--- src/rtl/clk_div_prog.sv ---
// Runtime-programmable clock divider: registered divided clock plus one-cycle tick.
// A newly loaded ratio is held pending and swapped in only when a period wraps.
module clk_div_prog #(
    parameter int WIDTH       = 8,
    parameter int DEFAULT_DIV = 4
) (
    input  logic             clk,
    input  logic             rst_n,
    input  logic             en,
    input  logic [WIDTH-1:0] div_in,
    input  logic             div_load,
    output logic             clko,
    output logic             tick,
    output logic [WIDTH-1:0] div_cur,
    output logic             div_busy,
    output logic             cfg_err
);

    localparam logic [WIDTH-1:0] ONE     = WIDTH'(1);
    localparam logic [WIDTH-1:0] TWO     = WIDTH'(2);
    localparam logic [WIDTH-1:0] DIV_RST = WIDTH'(DEFAULT_DIV);

    logic [WIDTH-1:0] cnt;
    logic [WIDTH-1:0] cnt_next;
    logic [WIDTH-1:0] pending;
    logic [WIDTH-1:0] half;
    logic             at_end;
    logic             load_ok;

    always_comb begin
        at_end   = (cnt == div_cur - ONE);
        half     = div_cur >> 1;
        load_ok  = div_load && (div_in >= TWO);
        cnt_next = cnt;
        if (en) begin
            cnt_next = at_end ? '0 : cnt + ONE;
        end
    end

    always_ff @(posedge clk) begin
        if (!rst_n) begin
            cnt      <= '0;
            clko     <= 1'b0;
            tick     <= 1'b0;
            div_cur  <= DIV_RST;
            pending  <= '0;
            div_busy <= 1'b0;
            cfg_err  <= 1'b0;
        end else begin
            // At a wrap cnt_next is 0, which is below half for any legal N, so clko falls
            if (en) begin
                cnt  <= cnt_next;
                clko <= (cnt_next >= half);
            end
            tick <= en && at_end;
            if (en && at_end && div_busy) begin
                div_cur  <= pending;
                div_busy <= 1'b0;
            end
            // A load in the same cycle as an apply overrides the clear above
            if (load_ok) begin
                pending  <= div_in;
                div_busy <= 1'b1;
            end
            if (div_load && !load_ok) begin
                cfg_err <= 1'b1;
            end
        end
    end

endmodule

--- config.mk ---
export PLATFORM = ihp-sg13g2
export DESIGN_NAME = clk_div_prog
export DESIGN_NICKNAME = d
export VERILOG_FILES = /design/src/rtl/clk_div_prog.sv
export SDC_FILE = /design/constraint.sdc
export NUM_CORES = 1
export LEC_CHECK = 0
export ABC_AREA = 1
export ABC_CLOCK_PERIOD_IN_PS = 3120
export BUFFER_PORTS_ARGS = -buffer_cell sg13g2_buf_4
export CAP_MARGIN = 20
export CORE_MARGIN = 20
export CORE_UTILIZATION = 45
export CTS_CLUSTER_DIAMETER = 120
export DETAILED_ROUTE_END_ITERATION = 16
export PLACE_DENSITY = 0.66
export SYNTH_ARGS = -nofsm -noshare
export SYNTH_HDL_FRONTEND = slang
export SYNTH_SLANG_ARGS = --single-unit
--- constraint.sdc ---
create_clock -name clk -period 3.12 [get_ports clk]
set_input_delay 0.312 -clock clk [delete_from_list [all_inputs] [get_ports clk]]
set_output_delay 0.312 -clock clk [all_outputs]
set_load 0.02 [all_outputs]
==> impl_results.md <==
- Top_reg_cell synth: dfrbpq_1
- Die footprint: 14300 um2
- CP Buf/Inv Count: 4
- Worst Skew: 0.00750 ns
- FF-to-FF Start: div_cur[1]
- Average via count per standard cell: 5.19
- Synth Instances: 200
- Synth cell types: 27
- Port buffer count: 23
- Crit path DAT: 1.96 ns
- CP top delay family: simple AND/OR/NAND/NOR gates
- Hold Path End: pending[0]
- Endpoint class of the critical path: flip-flop
- Worst path slowest cell: dfrbpq_1
- Cell Chain, Critical Path: nor2_2, nand3_1, nor2_2, nand2_2, o21ai_1, nand2_1, nand2_1, nand2_2, buf_1, inv_4, nand2_2, buf_1, buf_1, o21ai_1, a21oi_1
- Hold Crit Depth: 3
- # setup viols final: 0
- Vias in the first global route: 1369
- Final HPWL DP: 3880 um
- DR iter-0 viols: 66
- Mapped Area: 2840 um2
- Period utilization: 0.606
- Clock sinks: 28
- Status: finished clean
- First-pass GRT wire length: 7860 um
- Share of post-route cells with drive strength above 1: 0.152
- Tap cell count: 0
- DRT Pass-1 Iters: 4
- Least-Margin Pin Slew: 0.301 ns
- Hold wc startpoint: div_in[0]
- Clock buffers created by TritonCTS: 5
- WL per Instance: 18.2 um
- Remaining Overflow, GRT: 0
- Cell leakage power: 170 nW
- Worst hold-check path type: input pin to flip-flop
- Sequential-to-total area share from yosys stat: 0.483
- Reg2reg end: div_cur[6]
- Crit Path Max Fanout: 8
- Flop2flop setup slack: 1.23 ns
- Initial antenna violation count: 0
- Final nets: 271
- Num rows: 20
- Setup CP Type: flip-flop to flip-flop
- Hold Violations, Final: 0
- Max_cap viols: 0
- Peak Freq: 0.529 GHz
- CTS resizes: 0
- Final setup TNS: 0 ns
- CTS max path bufs: 2
- Core Box Area: 5990 um2
- Post-CTS Setup Inserts: 0
- PD cells: 209 nW/um2
- Root Buffer: buf_4
- FF+latch count, synth: 28
- CP max stage delay: 0.25 ns
- Gpl congestion: 0.494
- R2R cell count: 15
- Critical Path RT: 3.19 ns
- Crit path time final: 1.89 ns
- Area growth, synth to finish: 20.9%
- Post-Syn Area per Cell: 14.2 um2
- Final ANT Viol Nets: 0
- Drt total wl: 4680 um
- CTS tree: built
- H-tree depth: 2
- DRC: 0
- Yosys warnings: 1
- Worst Setup Start Kind: flip-flop
- RSZ-0062 raised after global routing: false
- Slew Viols, Final: 0
- GRT Total Usage: 0.0490
- Clock Pin Slew Worst Setup and Hold Paths: 0.05 ns
- Antenna Diode Count: 0
- Stages on worst setup path: 15
- Pin count of the biggest net entering global routing: 9
- Slew headroom: 0.880
- Worst-Skew Late Latency: 0.20 ns
- Die Span Y: 119 um
- Vias: 1335
- Final Cell Area: 3430 um2
- Post-DP Area: 3360 um2
- I/O pins: 24
- Initial Utilization: 0.475
- # hold bufs at CTS: 0
- Max IR drop VDD: 1.68 mV
- Die width: 119 um
- Max-fanout violation count: 0
-- cells in the mapped netlist, drive strengths merged, types with 2 or more instances --
library cell,count,area share
nor2b,4,0.013
xnor2,6,0.031
a21oi,23,0.075
nand4,3,0.011
dfrbpq,28,0.48
inv,29,0.058
xor2,3,0.015
a22oi,2,0.0076
nand3b,2,0.0089
nand2,40,0.11
buf,5,0.021
nor2,23,0.063
nand3,7,0.022
o21ai,18,0.057
and3,2,0.0089
-- power by group --
part           total (W)  switching [W]  internal, W
sequential      0.000511     0.00000888     0.000502
clock           0.000131      0.0000715    0.0000593
combinational  0.0000761      0.0000428    0.0000332
total           0.000718       0.000123     0.000594
-- layout make-up --
type                       instances  area (um2)
fill                             356        2550
timing repair buffer              30         385
sequential                        28        1370
multi-input combinational        137        1240
inverter                          29         165
tie                               28         203
clock buffer                       5        72.6
-- how the worst max path moves through the flow --
stage / from / end / slack, ns
final: div_cur[1] / div_cur[6] / 1.23
after detailed placement: div_cur[1] / div_cur[6] / 1.26
after global placement: div_cur[1] / div_cur[6] / 1.32
after floorplan: div_cur[1] / clko / 1.66
after CTS: div_cur[1] / div_cur[6] / 1.24
after global routing: div_cur[1] / div_cur[7] / 1.04
-- through the flow --
step	instances	util	total power [W]	worst slack [ns]	hold slack, ns
final	257	0.574	0.000718	1.23	0.278
after global routing	257	0.574	0.000746	1.04	0.263
after CTS	257	0.574	0.000723	1.24	0.271
after detailed placement	252	0.562	0.000593	1.26	0.284
after global placement	252	0.562	0.000593	1.32	0.281
after floorplan	227	-	0.000567	1.66	0.280
-- cells in the final DEF, fill, tap and decap left out --
cell,instances
nand2_1,35
dfrbpq_1,28
tiehi,28
buf_4,28
inv_1,27
a21oi_1,22
nor2_1,20
o21ai_1,18
nand3_1,7
buf_1,7
xnor2_1,6
nand2_2,5
nor2b_1,4
nand4_1,3
nor2_2,3
xor2_1,3
nand3b_1,2
and3_1,2
a22oi_1,2
nor4_1,1
inv_2,1
nand2b_1,1
inv_4,1
and2_1,1
nor3_1,1
a21oi_2,1
-- routing by layer --
layer / track usage / wire length, um / up-vias
Metal1: - / - / 752
Metal2: 0.128 / 2530 / 563
Metal3: 0.0749 / 2060 / 20
Metal4: 0 / 94 / 0
Metal5: 0 / 0 / -
-- sequential cells by signal, summed over array words and instances (netlist names) --
register / cells
cfg_err: 1
cnt: 8
pending: 8
div_busy: 1
div_cur: 8
tick: 1
clko: 1
-- worst min-delay path, stage by stage --
cell	delay (ns)
buf_4	0.06
inv_1	0.03
a21oi_1	0.04
-- cell families after synthesis --
family / count (synthesis) / share of synthesized area
xor gates and xnor gates: 9 / 0.0460
buffers and inverters: 34 / 0.0792
DFF: 28 / 0.483
other: 1 / 0.00255
AOI/OAI and AO/OA: 43 / 0.140
and+or+nand+nor: 85 / 0.249
Note: power is estimated with default switching activity, not from simulation.
